The PDK used here is ASAP7 with modified .lib files: the timing, capacitance and power values were changed, while the .lef, .gds and wire RC files are unchanged. All results below are for the modified .lib, and differ from what the original PDK gives.

$ cat config.mk
export PLATFORM = asap7
export DESIGN_NAME = rx_control
export DESIGN_NICKNAME = d
export VERILOG_FILES = /design/src/rtl/rx_control.sv
export SDC_FILE = /design/constraint.sdc
export NUM_CORES = 1
export LEC_CHECK = 0
export ABC_CLOCK_PERIOD_IN_PS = 2110
export BUFFER_PORTS_ARGS = -buffer_cell BUFx2_ASAP7_75t_R
export CAP_MARGIN = 15
export CORE_AREA = 2.5 2.5 12.8 13
export CORNER = WC
export CTS_BUF_LIST = BUFx8_ASAP7_75t_R
export DETAILED_ROUTE_END_ITERATION = 10
export DIE_AREA = 0 0 15.3 15.5
export SLEW_MARGIN = 25
export SYNTH_ARGS = -nofsm -noshare
export SYNTH_HDL_FRONTEND = slang
export SYNTH_SLANG_ARGS = --single-unit
export WC_NLDM_LIB_FILES = /design/modified/asap7sc7p5t_AO_RVT_SS_nldm_211120.lib /design/modified/asap7sc7p5t_INVBUF_RVT_SS_nldm_220122.lib /design/modified/asap7sc7p5t_OA_RVT_SS_nldm_211120.lib /design/modified/asap7sc7p5t_SIMPLE_RVT_SS_nldm_211120.lib /design/modified/asap7sc7p5t_SEQ_RVT_SS_nldm_220123.lib
$ cat constraint.sdc
# times in ps, capacitances in fF
create_clock -name clk -period 2110 [get_ports clk]
set_input_delay 316.5 -clock clk [delete_from_list [all_inputs] [get_ports clk]]
set_output_delay 316.5 -clock clk [all_outputs]
set_load 2 [all_outputs]
$ cat src/rtl/rx_control.sv
// rtl/rx_control.sv - UART receiver: 8N1 frames (8E1 when RX_PARITY_EN is defined) to a valid/ready byte port.
// Optional feature macro: RX_PARITY_EN.
module rx_control #(
   parameter int CLK_FREQ = 100000000,
   parameter int BAUD     = 9600
) (
   input  logic       clk,
   input  logic       rst,
   input  logic       uart_rx,
   input  logic       rx_rdy,
   output logic [7:0] rx_data,
   output logic       rx_vld,
   output logic       rx_busy,
   output logic       rx_frame_err,
   output logic       rx_overrun,
   output logic       rx_parity_err
);

   localparam int DIV  = CLK_FREQ / BAUD;
   localparam int HALF = DIV / 2;
   localparam logic [15:0] DIV_M1  = 16'(DIV - 1);
   localparam logic [15:0] HALF_M1 = 16'(HALF - 1);

`ifdef RX_PARITY_EN
   typedef enum logic [2:0] {S_IDLE, S_START, S_DATA, S_PARITY, S_STOP} state_t;
`else
   typedef enum logic [2:0] {S_IDLE, S_START, S_DATA, S_STOP} state_t;
`endif

   state_t      state_q, state_d;
   logic        meta_q, rxs_q, rxs_prev_q;
   logic [15:0] cnt_q, cnt_d;
   logic [2:0]  bit_idx_q, bit_idx_d;
   logic [7:0]  shift_q, shift_d;
   logic [7:0]  data_q, data_d;
   logic        vld_q, vld_d;
   logic        ferr_q, ferr_d;
   logic        ovr_q, ovr_d;
   logic        restart;
`ifdef RX_PARITY_EN
   logic        par_bad_q, par_bad_d;
   logic        perr_q, perr_d;
`endif

   always_comb begin
      state_d   = state_q;
      bit_idx_d = bit_idx_q;
      shift_d   = shift_q;
      data_d    = data_q;
      vld_d     = vld_q && !rx_rdy;
      ferr_d    = 1'b0;
      ovr_d     = 1'b0;
      restart   = 1'b0;
`ifdef RX_PARITY_EN
      par_bad_d = par_bad_q;
      perr_d    = 1'b0;
`endif
      case (state_q)
         S_IDLE: begin
            if (rxs_prev_q && !rxs_q) state_d = S_START;
         end
         S_START: begin
            if (cnt_q == HALF_M1) begin
               state_d   = rxs_q ? S_IDLE : S_DATA;
               bit_idx_d = 3'd0;
            end
         end
         S_DATA: begin
            // Each data bit restarts the bit timer without leaving the state.
            if (cnt_q == DIV_M1) begin
               shift_d   = {rxs_q, shift_q[7:1]};
               bit_idx_d = bit_idx_q + 3'd1;
               restart   = 1'b1;
               if (bit_idx_q == 3'd7) begin
`ifdef RX_PARITY_EN
                  state_d = S_PARITY;
`else
                  state_d = S_STOP;
`endif
               end
            end
         end
`ifdef RX_PARITY_EN
         S_PARITY: begin
            if (cnt_q == DIV_M1) begin
               par_bad_d = rxs_q ^ (^shift_q);
               state_d   = S_STOP;
            end
         end
`endif
         S_STOP: begin
            // Leave at mid-stop so a directly following start edge is seen.
            if (cnt_q == DIV_M1) begin
               state_d = S_IDLE;
               if (!rxs_q) begin
                  ferr_d = 1'b1;
`ifdef RX_PARITY_EN
               end else if (par_bad_q) begin
                  perr_d = 1'b1;
`endif
               end else if (vld_q && !rx_rdy) begin
                  ovr_d = 1'b1;
               end else begin
                  data_d = shift_q;
                  vld_d  = 1'b1;
               end
            end
         end
         default: state_d = S_IDLE;
      endcase
      cnt_d = ((state_d != state_q) || restart) ? 16'd0 : cnt_q + 16'd1;
   end

   always_ff @(posedge clk or posedge rst) begin
      if (rst) begin
         meta_q     <= 1'b1;
         rxs_q      <= 1'b1;
         rxs_prev_q <= 1'b1;
         state_q    <= S_IDLE;
         cnt_q      <= 16'd0;
         bit_idx_q  <= 3'd0;
         shift_q    <= 8'h00;
         data_q     <= 8'h00;
         vld_q      <= 1'b0;
         ferr_q     <= 1'b0;
         ovr_q      <= 1'b0;
`ifdef RX_PARITY_EN
         par_bad_q  <= 1'b0;
         perr_q     <= 1'b0;
`endif
      end else begin
         meta_q     <= uart_rx;
         rxs_q      <= meta_q;
         rxs_prev_q <= rxs_q;
         state_q    <= state_d;
         cnt_q      <= cnt_d;
         bit_idx_q  <= bit_idx_d;
         shift_q    <= shift_d;
         data_q     <= data_d;
         vld_q      <= vld_d;
         ferr_q     <= ferr_d;
         ovr_q      <= ovr_d;
`ifdef RX_PARITY_EN
         par_bad_q  <= par_bad_d;
         perr_q     <= perr_d;
`endif
      end
   end

   assign rx_data      = data_q;
   assign rx_vld       = vld_q;
   assign rx_busy      = (state_q != S_IDLE);
   assign rx_frame_err = ferr_q;
   assign rx_overrun   = ovr_q;
`ifdef RX_PARITY_EN
   assign rx_parity_err = perr_q;
`else
   assign rx_parity_err = 1'b0;
`endif

endmodule

$ cat asap7_excerpts/config.mk
# Some lines of asap7/config.mk
# A value set with ?= is a default, which the design's own settings replace.
export DONT_USE_CELLS          = *x1p*_ASAP7* *xp*_ASAP7*
export DONT_USE_CELLS          += SDF* ICG*
export PLACE_DENSITY ?= 0.60
export MIN_ROUTING_LAYER       ?= M2
export MIN_CLK_ROUTING_LAYER   ?= M4
export MAX_ROUTING_LAYER       ?= M7
$ cat asap7_excerpts/tech.lef
# Some lines of asap7/lef/asap7_tech_1x_201209.lef
LAYER M2
  TYPE ROUTING ;
  DIRECTION HORIZONTAL ;
  WIDTH 0.018 ;
  PITCH 0.045 0.036 ;
END M2
LAYER M3
  TYPE ROUTING ;
  DIRECTION VERTICAL ;
  PITCH 0.036 ;
  WIDTH 0.018 ;
END M3
LAYER M4
  TYPE ROUTING ;
  DIRECTION HORIZONTAL ;
  PITCH 0.048 ;
  WIDTH 0.024 ;
END M4
LAYER M5
  TYPE ROUTING ;
  DIRECTION VERTICAL ;
  PITCH 0.048 ;
  WIDTH 0.024 ;
END M5
LAYER M6
  TYPE ROUTING ;
  DIRECTION HORIZONTAL ;
  PITCH 0.064 ;
  WIDTH 0.032 ;
END M6
LAYER M7
  TYPE ROUTING ;
  DIRECTION VERTICAL ;
  PITCH 0.064 ;
  WIDTH 0.032 ;
  TYPE ROUTING ;
  DIRECTION VERTICAL ;
END M7
# Some lines of asap7/lef/asap7sc7p5t_28_R_1x_220121a.lef
SITE asap7sc7p5t
  CLASS CORE ;
  SIZE 0.054 BY 0.270 ;
END asap7sc7p5t
$ cat asap7_excerpts/setRC.tcl
# Some lines of asap7/setRC.tcl
# Resistance in kohm and capacitance in fF, per um of wire. Final timing uses extracted values instead.
set_layer_rc -layer M2 -resistance 4.62311E-02 -capacitance 1.84542E-01
set_layer_rc -layer M3 -resistance 3.63251E-02 -capacitance 1.53955E-01
set_layer_rc -layer M4 -resistance 2.03083E-02 -capacitance 1.89434E-01
set_layer_rc -layer M5 -resistance 1.93005E-02 -capacitance 1.71593E-01
set_layer_rc -layer M6 -resistance 1.18619E-02 -capacitance 1.76146E-01
set_layer_rc -layer M7 -resistance 1.25311E-02 -capacitance 1.47030E-01
set_wire_rc -signal -resistance 3.23151E-02 -capacitance 1.73323E-01
set_wire_rc -clock -resistance 5.13971E-02 -capacitance 1.44549E-01
$ cat asap7_excerpts/modified/cells.lib
/* Modified .lib (not the original ASAP7 values) */
/* Excerpt of the modified library that the flow read. Cells: for some kinds of gate, the type with
   the most instances after synthesis (run 1). It also covers part of the worst setup path after
   layout (run 1). Some of that path's arcs have their delay table, with only the index points near
   the path's slews and loads. Where several tables fit an arc's edges, the slowest sets its delay;
   tables that set no delay on this path are left out. The other tables are samples, cut to their
   first index points. All files have the units and conditions of the first. Other cells, attributes
   and tables are omitted. */
/* /design/modified/asap7sc7p5t_AO_RVT_SS_nldm_211120.lib (modified) */
library (asap7sc7p5t_AO_RVT_SS_nldm_211120) {
  delay_model : table_lookup;
  capacitive_load_unit (1,ff);
  leakage_power_unit : "1pW";
  time_unit : "1ps";
  voltage_unit : "1V";
  nom_voltage : 0.63;
  lu_table_template (delay_template_7x7_x1) {
    variable_1 : input_net_transition;
    variable_2 : total_output_net_capacitance;
  }
  power_lut_template (power_template_7x7_x1) {
    variable_1 : input_transition_time;
    variable_2 : total_output_net_capacitance;
  }
  cell (AOI21x1_ASAP7_75t_R) {
    area : 0.11664;
    leakage_power () {
      value : 2731.24;
    }
    pin (Y) {
      direction : output;
      function : "(!A1 * !B) + (!A2 * !B)";
      max_capacitance : 23.04;
      timing () {
        related_pin : "A1";
        timing_sense : negative_unate;
        timing_type : combinational;
        cell_rise (delay_template_7x7_x1) {
          index_1 ("5, 10, 20");
          index_2 ("0.36, 0.72, 1.44");
          values ( \
            "13.249, 15.953, 21.1594", \
            "14.5567, 17.2805, 22.5622", \
            "17.0317, 19.8884, 25.198" \
          );
        }
      }
      internal_power () {
        related_pin : "B";
        when : "(!A1 * !A2)";
        rise_power (power_template_7x7_x1) {
          index_1 ("5, 10, 20");
          index_2 ("0.36, 0.72");
          values ( \
            "0.170554, 0.172643", \
            "0.167615, 0.168722", \
            "0.164223, 0.165313" \
          );
        }
      }
    }
    pin (A1) {
      direction : input;
      capacitance : 1.00886;
    }
    pin (A2) {
      direction : input;
      capacitance : 0.867645;
    }
    pin (B) {
      direction : input;
      capacitance : 1.04502;
    }
  }
}
/* /design/modified/asap7sc7p5t_INVBUF_RVT_SS_nldm_220122.lib (modified) */
library (asap7sc7p5t_INVBUF_RVT_SS_nldm_211120) {
  lu_table_template (delay_template_7x7_x1) {
    variable_1 : input_net_transition;
    variable_2 : total_output_net_capacitance;
  }
  cell (BUFx2_ASAP7_75t_R) {
    area : 0.0729;
    leakage_power () {
      value : 3375.76;
    }
    pin (Y) {
      direction : output;
      function : "A";
      max_capacitance : 92.16;
      timing () {
        related_pin : "A";
        timing_sense : positive_unate;
        timing_type : combinational;
        cell_rise (delay_template_7x7_x1) {
          index_1 ("5, 10, 20");
          index_2 ("1.44, 2.88");
          values ( \
            "29.0444, 35.3487", \
            "31.302, 37.6345", \
            "35.5774, 41.8528" \
          );
        }
      }
    }
    pin (A) {
      direction : input;
      capacitance : 0.57741;
    }
  }
  cell (INVx1_ASAP7_75t_R) {
    area : 0.04374;
    leakage_power () {
      value : 1053.67;
    }
    pin (Y) {
      direction : output;
      function : "!A";
      max_capacitance : 46.08;
      timing () {
        related_pin : "A";
        timing_sense : negative_unate;
        timing_type : combinational;
        cell_rise (delay_template_7x7_x1) {
          index_1 ("5, 10");
          index_2 ("0.72, 1.44, 2.88");
          values ( \
            "11.5258, 16.963, 27.6993", \
            "13.5784, 19.0531, 29.8017" \
          );
        }
      }
    }
    pin (A) {
      direction : input;
      capacitance : 0.64243;
    }
  }
}
/* /design/modified/asap7sc7p5t_OA_RVT_SS_nldm_211120.lib (modified) */
library (asap7sc7p5t_OA_RVT_SS_nldm_211120) {
  lu_table_template (delay_template_7x7_x1) {
    variable_1 : input_net_transition;
    variable_2 : total_output_net_capacitance;
  }
  cell (OAI21x1_ASAP7_75t_R) {
    area : 0.11664;
    leakage_power () {
      value : 5059.41;
    }
    pin (Y) {
      direction : output;
      function : "(!A1 * !A2) + (!B)";
      max_capacitance : 46.08;
      timing () {
        related_pin : "A1";
        timing_sense : negative_unate;
        timing_type : combinational;
        cell_rise (delay_template_7x7_x1) {
          index_1 ("5, 10");
          index_2 ("0.72, 1.44, 2.88");
          values ( \
            "13.9031, 18.2052, 26.6773", \
            "15.2011, 19.4827, 28.0157" \
          );
        }
      }
    }
    pin (A1) {
      direction : input;
      capacitance : 0.966546;
    }
    pin (A2) {
      direction : input;
      capacitance : 0.821905;
    }
    pin (B) {
      direction : input;
      capacitance : 1.09751;
    }
  }
}
/* /design/modified/asap7sc7p5t_SIMPLE_RVT_SS_nldm_211120.lib (modified) */
library (asap7sc7p5t_SIMPLE_RVT_SS_nldm_211120) {
  lu_table_template (delay_template_7x7_x1) {
    variable_1 : input_net_transition;
    variable_2 : total_output_net_capacitance;
  }
  power_lut_template (power_template_7x7_x1) {
    variable_1 : input_transition_time;
    variable_2 : total_output_net_capacitance;
  }
  cell (AND2x2_ASAP7_75t_R) {
    area : 0.08748;
    leakage_power () {
      value : 3500.61;
    }
    pin (Y) {
      direction : output;
      function : "(A * B)";
      max_capacitance : 92.16;
      internal_power () {
        related_pin : "B";
        rise_power (power_template_7x7_x1) {
          index_1 ("5, 10, 20");
          index_2 ("1.44, 2.88, 5.76");
          values ( \
            "0.105524, 0.110122, 0.114206", \
            "0.104234, 0.108527, 0.112722", \
            "0.101535, 0.105512, 0.109473" \
          );
        }
      }
    }
    pin (A) {
      direction : input;
      capacitance : 0.380372;
    }
    pin (B) {
      direction : input;
      capacitance : 0.41683;
    }
  }
  cell (AND2x4_ASAP7_75t_R) {
    area : 0.1458;
    pin (Y) {
      direction : output;
      function : "(A * B)";
      max_capacitance : 184.32;
      timing () {
        related_pin : "B";
        timing_sense : positive_unate;
        timing_type : combinational;
        cell_rise (delay_template_7x7_x1) {
          index_1 ("20, 40");
          index_2 ("2.88, 5.76, 11.52");
          values ( \
            "31.7077, 37.3114, 47.2811", \
            "37.8685, 43.4613, 53.421" \
          );
        }
      }
    }
    pin (A) {
      direction : input;
      capacitance : 0.809891;
    }
    pin (B) {
      direction : input;
      capacitance : 0.777642;
    }
  }
  cell (NAND2x1_ASAP7_75t_R) {
    area : 0.08748;
    leakage_power () {
      value : 2029.6;
    }
    pin (Y) {
      direction : output;
      function : "(!A) + (!B)";
      max_capacitance : 46.08;
      timing () {
        related_pin : "A";
        timing_sense : negative_unate;
        timing_type : combinational;
        cell_rise (delay_template_7x7_x1) {
          index_1 ("5, 10");
          index_2 ("0.72, 1.44");
          values ( \
            "25.9655, 34.1988", \
            "28.8176, 37.1216" \
          );
        }
      }
    }
    pin (A) {
      direction : input;
      capacitance : 0.767666;
    }
    pin (B) {
      direction : input;
      capacitance : 0.767289;
    }
  }
  cell (NOR2x1_ASAP7_75t_R) {
    area : 0.08748;
    leakage_power () {
      value : 3246.07;
    }
    pin (Y) {
      direction : output;
      function : "(!A * !B)";
      max_capacitance : 46.08;
      timing () {
        related_pin : "A";
        timing_sense : negative_unate;
        timing_type : combinational;
        cell_rise (delay_template_7x7_x1) {
          index_1 ("5, 10");
          index_2 ("0.72, 1.44");
          values ( \
            "17.8492, 23.8013", \
            "19.9383, 25.9346" \
          );
        }
      }
    }
    pin (A) {
      direction : input;
      capacitance : 0.883793;
    }
    pin (B) {
      direction : input;
      capacitance : 0.898315;
    }
  }
  cell (OR4x1_ASAP7_75t_R) {
    area : 0.10206;
    leakage_power () {
      value : 2251.83;
    }
    pin (Y) {
      direction : output;
      function : "(A) + (B) + (C) + (D)";
      max_capacitance : 46.08;
      timing () {
        related_pin : "A";
        timing_sense : positive_unate;
        timing_type : combinational;
        cell_fall (delay_template_7x7_x1) {
          index_1 ("80, 160, 320");
          index_2 ("5.76, 11.52, 23.04");
          values ( \
            "171.231, 221.612, 317.348", \
            "196.996, 248.769, 344.908", \
            "234.794, 286.12, 383.787" \
          );
        }
      }
    }
    pin (A) {
      direction : input;
      capacitance : 0.531828;
    }
    pin (B) {
      direction : input;
      capacitance : 0.489485;
    }
    pin (C) {
      direction : input;
      capacitance : 0.485619;
    }
    pin (D) {
      direction : input;
      capacitance : 0.503948;
    }
  }
  cell (OR5x1_ASAP7_75t_R) {
    area : 0.11664;
    pin (Y) {
      direction : output;
      function : "(A) + (B) + (C) + (D) + (E)";
      max_capacitance : 46.08;
      timing () {
        related_pin : "D";
        timing_sense : positive_unate;
        timing_type : combinational;
        cell_fall (delay_template_7x7_x1) {
          index_1 ("40, 80");
          index_2 ("0.72, 1.44");
          values ( \
            "129.052, 141.087", \
            "138.693, 150.738" \
          );
        }
      }
    }
    pin (A) {
      direction : input;
      capacitance : 0.463736;
    }
    pin (B) {
      direction : input;
      capacitance : 0.417349;
    }
    pin (C) {
      direction : input;
      capacitance : 0.415866;
    }
    pin (D) {
      direction : input;
      capacitance : 0.417095;
    }
    pin (E) {
      direction : input;
      capacitance : 0.452803;
    }
  }
  cell (OR5x2_ASAP7_75t_R) {
    area : 0.13122;
    pin (Y) {
      direction : output;
      function : "(A) + (B) + (C) + (D) + (E)";
      max_capacitance : 92.16;
      timing () {
        related_pin : "D";
        timing_sense : positive_unate;
        timing_type : combinational;
        cell_fall (delay_template_7x7_x1) {
          index_1 ("160, 320");
          index_2 ("2.88, 5.76");
          values ( \
            "195.568, 217.178", \
            "217.161, 240.02" \
          );
        }
      }
    }
    pin (A) {
      direction : input;
      capacitance : 0.463083;
    }
    pin (B) {
      direction : input;
      capacitance : 0.41479;
    }
    pin (C) {
      direction : input;
      capacitance : 0.413204;
    }
    pin (D) {
      direction : input;
      capacitance : 0.415454;
    }
    pin (E) {
      direction : input;
      capacitance : 0.4517;
    }
  }
  cell (TIEHIx1_ASAP7_75t_R) {
    area : 0.04374;
    leakage_power () {
      value : 2.83259;
    }
    pin (H) {
      direction : output;
      function : "1";
    }
  }
  cell (XOR2x2_ASAP7_75t_R) {
    area : 0.16038;
    leakage_power () {
      value : 7241.37;
    }
    pin (Y) {
      direction : output;
      function : "(A * !B) + (!A * B)";
      max_capacitance : 92.16;
      timing () {
        related_pin : "B";
        timing_sense : negative_unate;
        timing_type : combinational;
        when : "A";
        cell_rise (delay_template_7x7_x1) {
          index_1 ("40, 80, 160");
          index_2 ("1.44, 2.88, 5.76");
          values ( \
            "92.8966, 102.145, 118.136", \
            "108.249, 117.474, 133.493", \
            "129.962, 139.292, 155.282" \
          );
        }
      }
    }
    pin (A) {
      direction : input;
      capacitance : 1.01671;
    }
    pin (B) {
      direction : input;
      capacitance : 1.08139;
    }
  }
}
/* /design/modified/asap7sc7p5t_SEQ_RVT_SS_nldm_220123.lib (modified) */
library (asap7sc7p5t_SEQ_RVT_SS_nldm_220123) {
  lu_table_template (delay_template_7x7) {
    variable_1 : input_net_transition;
    variable_2 : total_output_net_capacitance;
  }
  power_lut_template (passive_power_template_7x1) {
    variable_1 : input_transition_time;
  }
  cell (DFFASRHQNx1_ASAP7_75t_R) {
    area : 0.37908;
    leakage_power () {
      value : 10731.8;
    }
    pin (QN) {
      direction : output;
      function : "IQN";
      max_capacitance : 46.08;
      timing () {
        related_pin : "CLK";
        timing_sense : non_unate;
        timing_type : rising_edge;
        cell_fall (delay_template_7x7) {
          index_1 ("20, 40");
          index_2 ("1.44, 2.88, 5.76");
          values ( \
            "113.323, 130.225, 154.674", \
            "121.539, 138.453, 162.885" \
          );
        }
      }
    }
    pin (CLK) {
      direction : input;
      capacitance : 0.525118;
      internal_power () {
        when : "(!D * !RESETN * !SETN * !QN)";
        rise_power (passive_power_template_7x1) {
          index_1 ("5, 10, 20");
          values ( \
            "0.18255, 0.181199, 0.179057" \
          );
        }
      }
    }
    pin (D) {
      direction : input;
      capacitance : 0.638651;
    }
    pin (RESETN) {
      direction : input;
      capacitance : 0.85187;
    }
    pin (SETN) {
      direction : input;
      capacitance : 1.24196;
    }
    ff (IQN,IQNN) {
      clear : "!SETN";
      clocked_on : "CLK";
      next_state : "!D";
      preset : "!RESETN";
    }
  }
}
Results with the modified .lib:
**The excerpt's cells in the synthesized netlist (run 1)**

Instances and area:

| library cell | number | area of all instances (um^2) |
|---|---|---|
| DFFASRHQNx1 | 43 | 16.300 |
| INVx1 | 28 | 1.225 |
| AND2x2 | 21 | 1.837 |
| AOI21x1 | 15 | 1.750 |
| OR4x1 | 9 | 0.919 |
| NAND2x1 | 9 | 0.787 |
| BUFx2 | 6 | 0.437 |
| OAI21x1 | 5 | 0.583 |
| NOR2x1 | 5 | 0.437 |
| OR5x1 | 4 | 0.467 |
| XOR2x2 | 3 | 0.481 |
| AND2x4 | 1 | 0.146 |
| OR5x2 | 1 | 0.131 |
| TIEHIx1 | 1 | 0.044 |
| other types (16) | 50 | 5.147 |
| total | 201 | 30.691 |

**Cell delays on the worst setup path of the routed design (run 1)**

Loads are pin plus wire capacitance. Wire resistance can move a delay away from a plain table lookup.

- Kind: reg-to-reg
- Clock arrival at the launching flip-flop: 84.3 ps

Arcs:

| library cell | arc | transitions | input wire delay (ps) | input transition (ps) | output load (fF) | arc delay (ps) | arrival at the output (ps) |
|---|---|---|---|---|---|---|---|
| DFFASRHQNx1 | CLK to QN | rise to fall | 0.0 | 29.2 | 3.78 | 141.5 | 225.9 |
| OR4x1 | A to Y | fall to fall | 0.2 | 83.7 | 8.67 | 196.9 | 422.9 |
| OR5x2 | D to Y | fall to fall | 2.0 | 179.9 | 3.14 | 200.1 | 625.0 |
| OR5x1 | D to Y | fall to fall | 0.3 | 76.2 | 1.11 | 144.2 | 769.6 |
| XOR2x2 | B to Y | fall to rise | 0.1 | 53.3 | 0.81 | 93.9 | 863.6 |
| AND2x4 | B to Y | rise to rise | 0.0 | 24.4 | 0.70 | 28.8 | 892.4 |

- Arrival time: 892.5 ps
- Data required time: 2163.3 ps
- Slack: 1270.9 ps

Results with the modified .lib:
==> results.md, run 1 <==
* Status: completed
* Clock power frac at 35.9%
* Number of synthesized register bits at 43
* Worst Path Max Fanout at 11
* Vias at 1,970
* Clk buf depth at 2
* Area delta synth->final at 20.3%
* GPL Wtd Cong at 0.539
* Worst skew pair latency at 87 ps
* CTS tree: done
* Top-Level Pins at 17
* Syn Inst Count at 201
* DP HPWL at 392 um
* CTS H-tree depth at 2
* Crit-path leading delay family: simple AND/OR/NAND/NOR gates
* R2R depth at 5
* Peak supply drop at 314 uV
* Hold Vio Cnt, Final at 0
* Post-synth top area cell: DFFASRHQNx1
* WL final at 520 um
* Post-DRT Antenna Nets at 0
* Busiest layer in global routing: M2
* Antenna cells at 0
* Root Buffer Master: BUFx8
* Chip Height at 15.5 um
* Hold-fix buffers at CTS at 0
* Residual DRC count at 0
* Yosys cell types at 30
* Setup TNS at 0 ps
* CP Buf/Inv Count at 0
* Ys async rst share at 100%
* Worst EP arrival at 892 ps
* First-pass GRT wire length at 873 um
* Post-CTS Setup Bufs at 0
* Sw frac at 38.3%
* CP Cell Sequence: OR4x1 -> OR5x2 -> OR5x1 -> XOR2x2 -> AND2x4
* WL/cell at 1.53 um
* Final worst-path cycle share at 39.8%
* CTS buffer count at 5
* Mapped Area at 30.7 sq um
* Clock Skews at 6.21 ps
* Die W at 15.3 um
* Fraction of layout cells with a size suffix above 1 at 23.5%
* Largest net degree at the start of global routing at 19
* Max-slew violation count at 0
* Hold depth at 1
* Vias in the first global route at 1,788
* Comb power frac at 19.1%
* Synth area leaders: DFFASRHQNx1 (53%), AND2x2 (6.0%), AOI21x1 (5.7%)
* Int Pwr at 0.0000201 W
* Register area share after synthesis at 53.1%
* Worst slew pin tran at 230 ps
* CP peak stage delay at 200 ps
* Clk sinks at 43
* Switching pwr at 0.0000129 W
* Final hold slack at 84.0 ps
* GR Util All Layers at 2.76%
* Synth top cells by count: DFFASRHQNx1 (43), INVx1 (28), AND2x2 (21)
* GR Util M4 at 1.12%
* Crit path time final at 839 ps
* Die Area at 237 sq um
* Initial Utilization at 29.2%
* Crit end category: register
* Req. time, crit path at 2163 ps
* Max cap viols at 0
* Final setup viols at 0
* Resize count post-CTS at 0
* CP Class: reg -> reg
* Overflow after GRT at 0
* Nets at 267
* Count leader, synth: DFFASRHQNx1
* Pwr per Cell Area at 914 nW/um^2
* Drt pass-1 iters at 4
* Unrepaired setup endpoints after global routing: no
* M3 Usage GRT at 4.89%
* Clock transition at path regs at 29 ps
* Buffers on Ports at 15
* Yosys warning count at 1
* M2 Use GR at 6.78%
* Levels on crit path at 5
* Sequential fraction of design power at 45.0%
* Setup crit start kind: register
* Iteration-0 DRC Markers at 35
* Core box area at 105 sq um
* Dominant synthesized flop cell: DFFASRHQNx1
* Leakage Power at 741 nW
* Placement Rows at 38
* Top cell type's share of synthesized area at 53.1%
* Via-to-Cell Ratio at 5.79
* Hold crit path type: reg -> reg
* CP max stage cell: OR5x2
* Slew headroom at 28.2%
* Fmax at 1190 MHz
* Syn avg cell area at 0.153 sq um
-- layout make-up --
cell class / count / area, sq um
sequential: 43 / 16.3
fill: 509 / 68.3
timing repair buffer: 20 / 1.63
multi-input combinational: 121 / 12.5
clock buffer: 5 / 0.875
tap: 76 / 2.22
clock inverter: 3 / 0.204
tie: 44 / 1.92
inverter: 28 / 1.25
-- logic make-up after synthesis --
| kind of cell | synth area share, % |
|---|---|
| compound gates | 10.2 |
| xor+xnor | 3.23 |
| buf+inv | 5.80 |
| flops | 53.1 |
| other cells | 0.285 |
| simple gates | 27.4 |
-- layout by cell type, fill, tap and decap left out, types with 7 or more instances in the layout --
cell type / synthesis / routed
OR3x1: 7 / 7
OR4x1: 9 / 9
AND4x1: 8 / 8
BUFx2: 6 / 16
AND3x1: 15 / 15
AND2x2: 21 / 21
AOI21x1: 15 / 15
INVx1: 28 / 28
TIEHIx1: 1 / 43
NAND2x1: 9 / 9
DFFASRHQNx1: 43 / 43
-- registers in the layout (all words and copies together) (netlist names), 2 cells and up --
name / count
bit_idx_q: 3
shift_q: 8
rx_data: 8
state_q: 2
cnt_q: 16
-- routing by layer --
layer	wire [um]	up-vias
M7	0	-
M6	0	0
M5	9	0
M4	31	15
M3	238	81
M2	241	1126
M1	-	748
-- final timing paths --
check	startpoint	to	slack, ps
worst max-delay path	cnt_q[0]	cnt_q[15]	1271
max in group asynchronous	rst	cnt_q[9]	1614
worst min-delay path	meta_q	rxs_q	84
worst min register to register	meta_q	rxs_q	84
min in group asynchronous	rst	state_q[0]	250
worst max register to register	cnt_q[0]	cnt_q[15]	1271
-- per-stage QoR --
stage | worst slack, ps | total power (W) | cell area [sq um] | instances | utilization, %
2_1_floorplan | 1393 | 0.0000209 | 32.5 | 243 | -
3_3_place_gp | 1281 | 0.0000216 | 35.4 | 328 | 33.6
3_5_place_dp | 1279 | 0.0000218 | 35.9 | 332 | 34.1
4_1_cts | 1272 | 0.0000340 | 36.9 | 340 | 35.1
5_1_grt | 1255 | 0.0000353 | 36.9 | 340 | 35.1
6_report | 1271 | 0.0000337 | 36.9 | 340 | 35.1
-- power by group through the flow --
stage / Clock [W] / Combinational, W / Sequential [W]
2_1_floorplan: 0 / 0.00000588 / 0.0000150
3_3_place_gp: 0 / 0.00000618 / 0.0000154
3_5_place_dp: 0 / 0.00000640 / 0.0000154
4_1_cts: 0.0000124 / 0.00000643 / 0.0000151
5_1_grt: 0.0000131 / 0.00000686 / 0.0000153
6_report: 0.0000121 / 0.00000644 / 0.0000152
No activity file was read; power rests on OpenSTA's default activity.
==> run 2, diff against run 1 <==
- ABC_CLOCK_PERIOD_IN_PS: 2110 -> 850
- clock period: 2110 -> 850 ps (I/O delays scaled with it)
Results with the modified .lib:
==> results.md, run 2 (synthesis gave the netlist of run 1 again) <==
* Die W at 15.3 um
* Overflow after GRT at 0
* Worst slew pin tran at 162 ps
* Design area at 37.2 sq um
* Clk buf depth at 2
* Drt pass-1 iters at 4
* Fmax at 1320 MHz
* Worst skew pair latency at 85 ps
* Post-DRT Antenna Nets at 0
* Placed cells at 331
* Most frequent cells in the layout: DFFASRHQNx1 (43), TIEHIx1 (43), INVx1 (27), AND2x2 (21), BUFx2 (18)
* CTS tree: done
* Top-Level Pins at 17
* Hold-fix buffers at CTS at 0
* Unrepaired setup endpoints after global routing: no
* GR Util All Layers at 2.85%
* PnR Total Power at 0.0000830 W
* Clock power frac at 36.6%
* Comb power frac at 18.4%
* Buffers on Ports at 15
* Fraction of layout cells with a size suffix above 1 at 24.7%
* Final setup viols at 0
* Slew headroom at 49.2%
* Iteration-0 DRC Markers at 68
* Area delta synth->final at 21.2%
* GR Util M4 at 1.14%
* Setup TNS at 0 ps
* Max-slew violation count at 0
* Switching pwr at 0.0000321 W
* Crit end category: register
* Worst Path Max Fanout at 5
* Final worst-path cycle share at 89.4%
* Resize count post-CTS at 0
* Pwr per Cell Area at 2230 nW/um^2
* Antenna cells at 0
* Req. time, crit path at 903 ps
* Hold Vio Cnt, Final at 0
* Placement Rows at 38
* Worst EP arrival at 813 ps
* CP Class: reg -> reg
* Vias in the first global route at 1,863
* Vias at 1,968
* GPL Wtd Cong at 0.558
* Int Pwr at 0.0000501 W
* Initial Utilization at 29.2%
* Status: completed
* M3 Usage GRT at 5.56%
* Hold crit path type: in -> reg
* Largest Register: cnt_q
* Sw frac at 38.7%
* Clock Skews at 4.81 ps
* Clock transition at path regs at 31 ps
* Core box area at 105 sq um
* CTS buffer count at 5
* Clk sinks at 43
* M2 Use GR at 6.58%
* Root Buffer Master: BUFx8
* CTS H-tree depth at 2
* Post-CTS Setup Bufs at 0
* Final cell count without fillers at 343
* WL/cell at 1.54 um
* Nets at 270
* Max FFs per register at 16
* Setup crit start kind: register
* WL final at 529 um
* Largest net degree at the start of global routing at 24
* Die Area at 237 sq um
* DP HPWL at 396 um
* Chip Height at 15.5 um
* Busiest layer in global routing: M2
* Via-to-Cell Ratio at 5.74
* Max cap viols at 0
* Final WS setup at 89.7 ps
* Sequential fraction of design power at 45.0%
* First-pass GRT wire length at 914 um
* Residual DRC count at 0
* Area after DPL at 35.6 sq um
* Setup slack after placement at 93.4 ps
* Leakage Power at 752 nW
* Peak supply drop at 755 uV
* Crit path time final at 760 ps
[run 2: changes by cell type in the layout (fill, tap and decap cells not counted)]
cell | before | now
INVx3 | 2 | 3
BUFx2 | 16 | 18
BUFx3 | 2 | 3
INVx1 | 28 | 27
[run 2: path summary, 6_finish.rpt]
check / startpoint / to / slack (ps) / cells after the start
min reg2reg: meta_q / rxs_q / 85 / 1
max reg2reg: cnt_q[0] / cnt_q[15] / 90 / 5
max: cnt_q[0] / cnt_q[15] / 90 / 5
min in group asynchronous: rst / rx_data[0] / 67 / 2
max in group asynchronous: rst / cnt_q[0] / 549 / 5
min: uart_rx / meta_q / 41 / 1
[run 2: per-stage QoR]
| stage | utilization, % | hold slack (ps) |
|---|---|---|
| finish | 35.3 | 41.5 |
| global route | 35.3 | 37.4 |
| CTS | 34.9 | 40.0 |
| detailed placement | 33.9 | 86.8 |
| global placement | 33.7 | 85.5 |
| floorplan | - | 83.6 |
[run 2: power by group through the flow]
stage | Sequential (W) | Clock [W] | Combinational, W
floorplan | 0.0000368 | 0 | 0.0000140
global placement | 0.0000381 | 0 | 0.0000146
detailed placement | 0.0000381 | 0 | 0.0000149
CTS | 0.0000374 | 0.0000314 | 0.0000150
global route | 0.0000377 | 0.0000324 | 0.0000164
finish | 0.0000373 | 0.0000304 | 0.0000152
[run 2: final cells by class]
class / instances / area, sq um
clock buffers: 5 / 0.875
clock inverters: 3 / 0.233
fillers: 513 / 68.1
inverters: 28 / 1.25
multi-input cells: 121 / 12.5
flip-flops and latches: 43 / 16.3
well taps: 76 / 2.22
tie cells: 44 / 1.92
repair buffers: 23 / 1.87
[run 2: per-layer routing]
layer | part of all wire [%] | vias up | wire, um
M1 | - | 755 | -
M2 | 43 | 1114 | 230
M3 | 48 | 86 | 254
M4 | 6.6 | 13 | 35
M5 | 1.7 | 0 | 9
M6 | 0 | 0 | 0
M7 | 0 | - | 0
[run 2: critical path, stage by stage (launching register included)]
cell	delay, ps
DFFASRHQNx1	142
OR4x1	138
OR5x2	179
OR5x1	144
XOR2x2	95
AND2x4	29
==> run 3, diff against run 2 <==
- CORE_AREA: 2.5 2.5 12.8 13 -> 1 1 11.3 11.5
- DIE_AREA: 0 0 15.3 15.5 -> 0 0 12.3 12.5
- TNS_END_PERCENT: not set -> 20
Results with the modified .lib:
==> results.md, run 3 (synthesis gave the netlist of run 1 again) <==
* Status: completed
* Peak supply drop at 649 uV
* Comb power frac at 17.8%
* Placement Rows at 38
* Req. time, crit path at 904 ps
* Setup crit start kind: register
* Max-slew violation count at 0
* Residual DRC count at 0
* Busiest layer in global routing: M2
* WL M4 at 32 um
* GR Util All Layers at 4.33%
* CTS tree: done
* Sequential fraction of design power at 44.6%
* CP max stage cell: OR5x2
* Pwr per Cell Area at 2270 nW/um^2
* R2R depth at 5
* PnR Total Power at 0.0000838 W
* Largest net degree at the start of global routing at 32
* Overflow after GRT at 0
* CTS buffer count at 5
* First-pass GRT wire length at 873 um
* Max FFs per register at 16
* Slew headroom at 39.6%
* CTS H-tree depth at 2
* Worst slew pin tran at 193 ps
* Initial Utilization at 29.2%
* DP HPWL at 387 um
* R2R Setup Slk at 91 ps
* Final setup viols at 0
* Chip Height at 12.5 um
* Via-to-Cell Ratio at 5.81
* Unrepaired setup endpoints after global routing: no
* Design area at 37.0 sq um
* Resize count post-CTS at 0
* Antenna cells at 0
* FF-to-FF Start: cnt_q[0]
* Die Area at 154 sq um
* Post-CTS Setup Bufs at 0
* GR Util M4 at 1.49%
* Most frequent cells in the layout: DFFASRHQNx1 (43), TIEHIx1 (43), INVx1 (27), AND2x2 (21), BUFx2 (19)
* Die W at 12.3 um
* Filler cells at 508
* Buffers on Ports at 15
* Fmax at 1320 MHz
* Clk buf depth at 2
* Critical Path Source: cnt_q[0]
* Area delta synth->final at 20.5%
* Hold depth at 1
* Setup TNS at 0 ps
* Worst EP arrival at 813 ps
* Drt pass-1 iters at 3
* Iteration-0 DRC Markers at 36
* Int Pwr at 0.0000516 W
* Root Buffer Master: BUFx8
* Clock power frac at 37.6%
* Clk sinks at 43
* Top-Level Pins at 17
* Clock Skews at 5.60 ps
* Vias in the first global route at 1,915
* WL final at 524 um
* Hold Vio Cnt, Final at 0
* Leakage Power at 744 nW
* Crit path time final at 759 ps
* Vias at 1,982
* Core box area at 105 sq um
* Sw frac at 37.6%
* End of the critical path: cnt_q[15]
* CP Class: reg -> reg
* CP peak stage delay at 181 ps
* Crit end category: register
* Largest Register: cnt_q
* Area after DPL at 35.6 sq um
* Max cap viols at 0
* Switching pwr at 0.0000315 W
* Critical R2R Capture: cnt_q[15]
* Hold-fix buffers at CTS at 0
* Final hold slack at 43.2 ps
* M2 Routed Length at 215 um
* WL/cell at 1.54 um
* Hold crit path type: in -> reg
* Fraction of layout cells with a size suffix above 1 at 24.2%
* Worst skew pair latency at 85 ps
* CP Cell Sequence: OR4x1 -> OR5x2 -> OR5x1 -> XOR2x2 -> AND2x4
* Nets at 268
* Worst Path Max Fanout at 5
* Post-DRT Antenna Nets at 0
* M2 Use GR at 9.66%
* GPL Wtd Cong at 0.541
* M3 Routed Length at 271 um
* M3 Usage GRT at 9.16%
* Final worst-path cycle share at 89.3%
* Clock transition at path regs at 31 ps
## run 3: cell types whose count changed in the layout (fill, tap and decap cells not counted)
cell    previous run  this run
INVx4              1         0
BUFx6f             2         0
BUFx3              3         2
BUFx2             18        19
BUFx8              5         6
## run 3: layout make-up
cell class                      instances  area [sq um]  area share (%)
Sequential cell                        43          16.3            44.1
Multi-Input combinational cell        121          12.5            33.9
Tap cell                               76          2.22            5.99
Tie cell                               44          1.92            5.21
Timing Repair Buffer                   21          1.56            4.22
Inverter                               28          1.25            3.39
Clock buffer                            6          1.05            2.84
Clock inverter                          2         0.146           0.394
## run 3: worst min-delay path by stage
stage | from | to
2_1_floorplan | meta_q | rxs_q
3_3_place_gp | meta_q | rxs_q
3_5_place_dp | meta_q | rxs_q
4_1_cts | uart_rx | meta_q
5_1_grt | uart_rx | meta_q
6_report | uart_rx | meta_q
## run 3: worst max-delay path, delay by kind of cell, from the launching register on
kind / cells / cell delay, ps
simple gates: 4 / 492
flops: 1 / 142
xor+xnor: 1 / 94
## run 3: routing by layer
layer | part of all wire [%] | vias up
M7 | 0 | -
M2 | 41 | 1145
M3 | 52 | 76
M6 | 0 | 0
M1 | - | 751
M5 | 0.95 | 0
M4 | 6.1 | 10
## run 3: power by group through the flow
stage / Combinational [W] / Clock (W) / Sequential [W]
3_5_place_dp: 0.0000149 / 0 / 0.0000381
2_1_floorplan: 0.0000140 / 0 / 0.0000368
5_1_grt: 0.0000159 / 0.0000336 / 0.0000377
3_3_place_gp: 0.0000146 / 0 / 0.0000380
4_1_cts: 0.0000149 / 0.0000323 / 0.0000374
6_report: 0.0000149 / 0.0000315 / 0.0000374
## run 3: metrics by stage
| step | cells | setup WS [ps] | utilization, % |
|---|---|---|---|
| final | 341 | 90.7 | 35.1 |
| after global routing | 341 | 74.7 | 35.1 |
| after CTS | 339 | 91.3 | 35.0 |
| after detailed placement | 331 | 96.8 | 33.8 |
| after global placement | 329 | 103 | 33.7 |
| after floorplan | 243 | 133 | - |
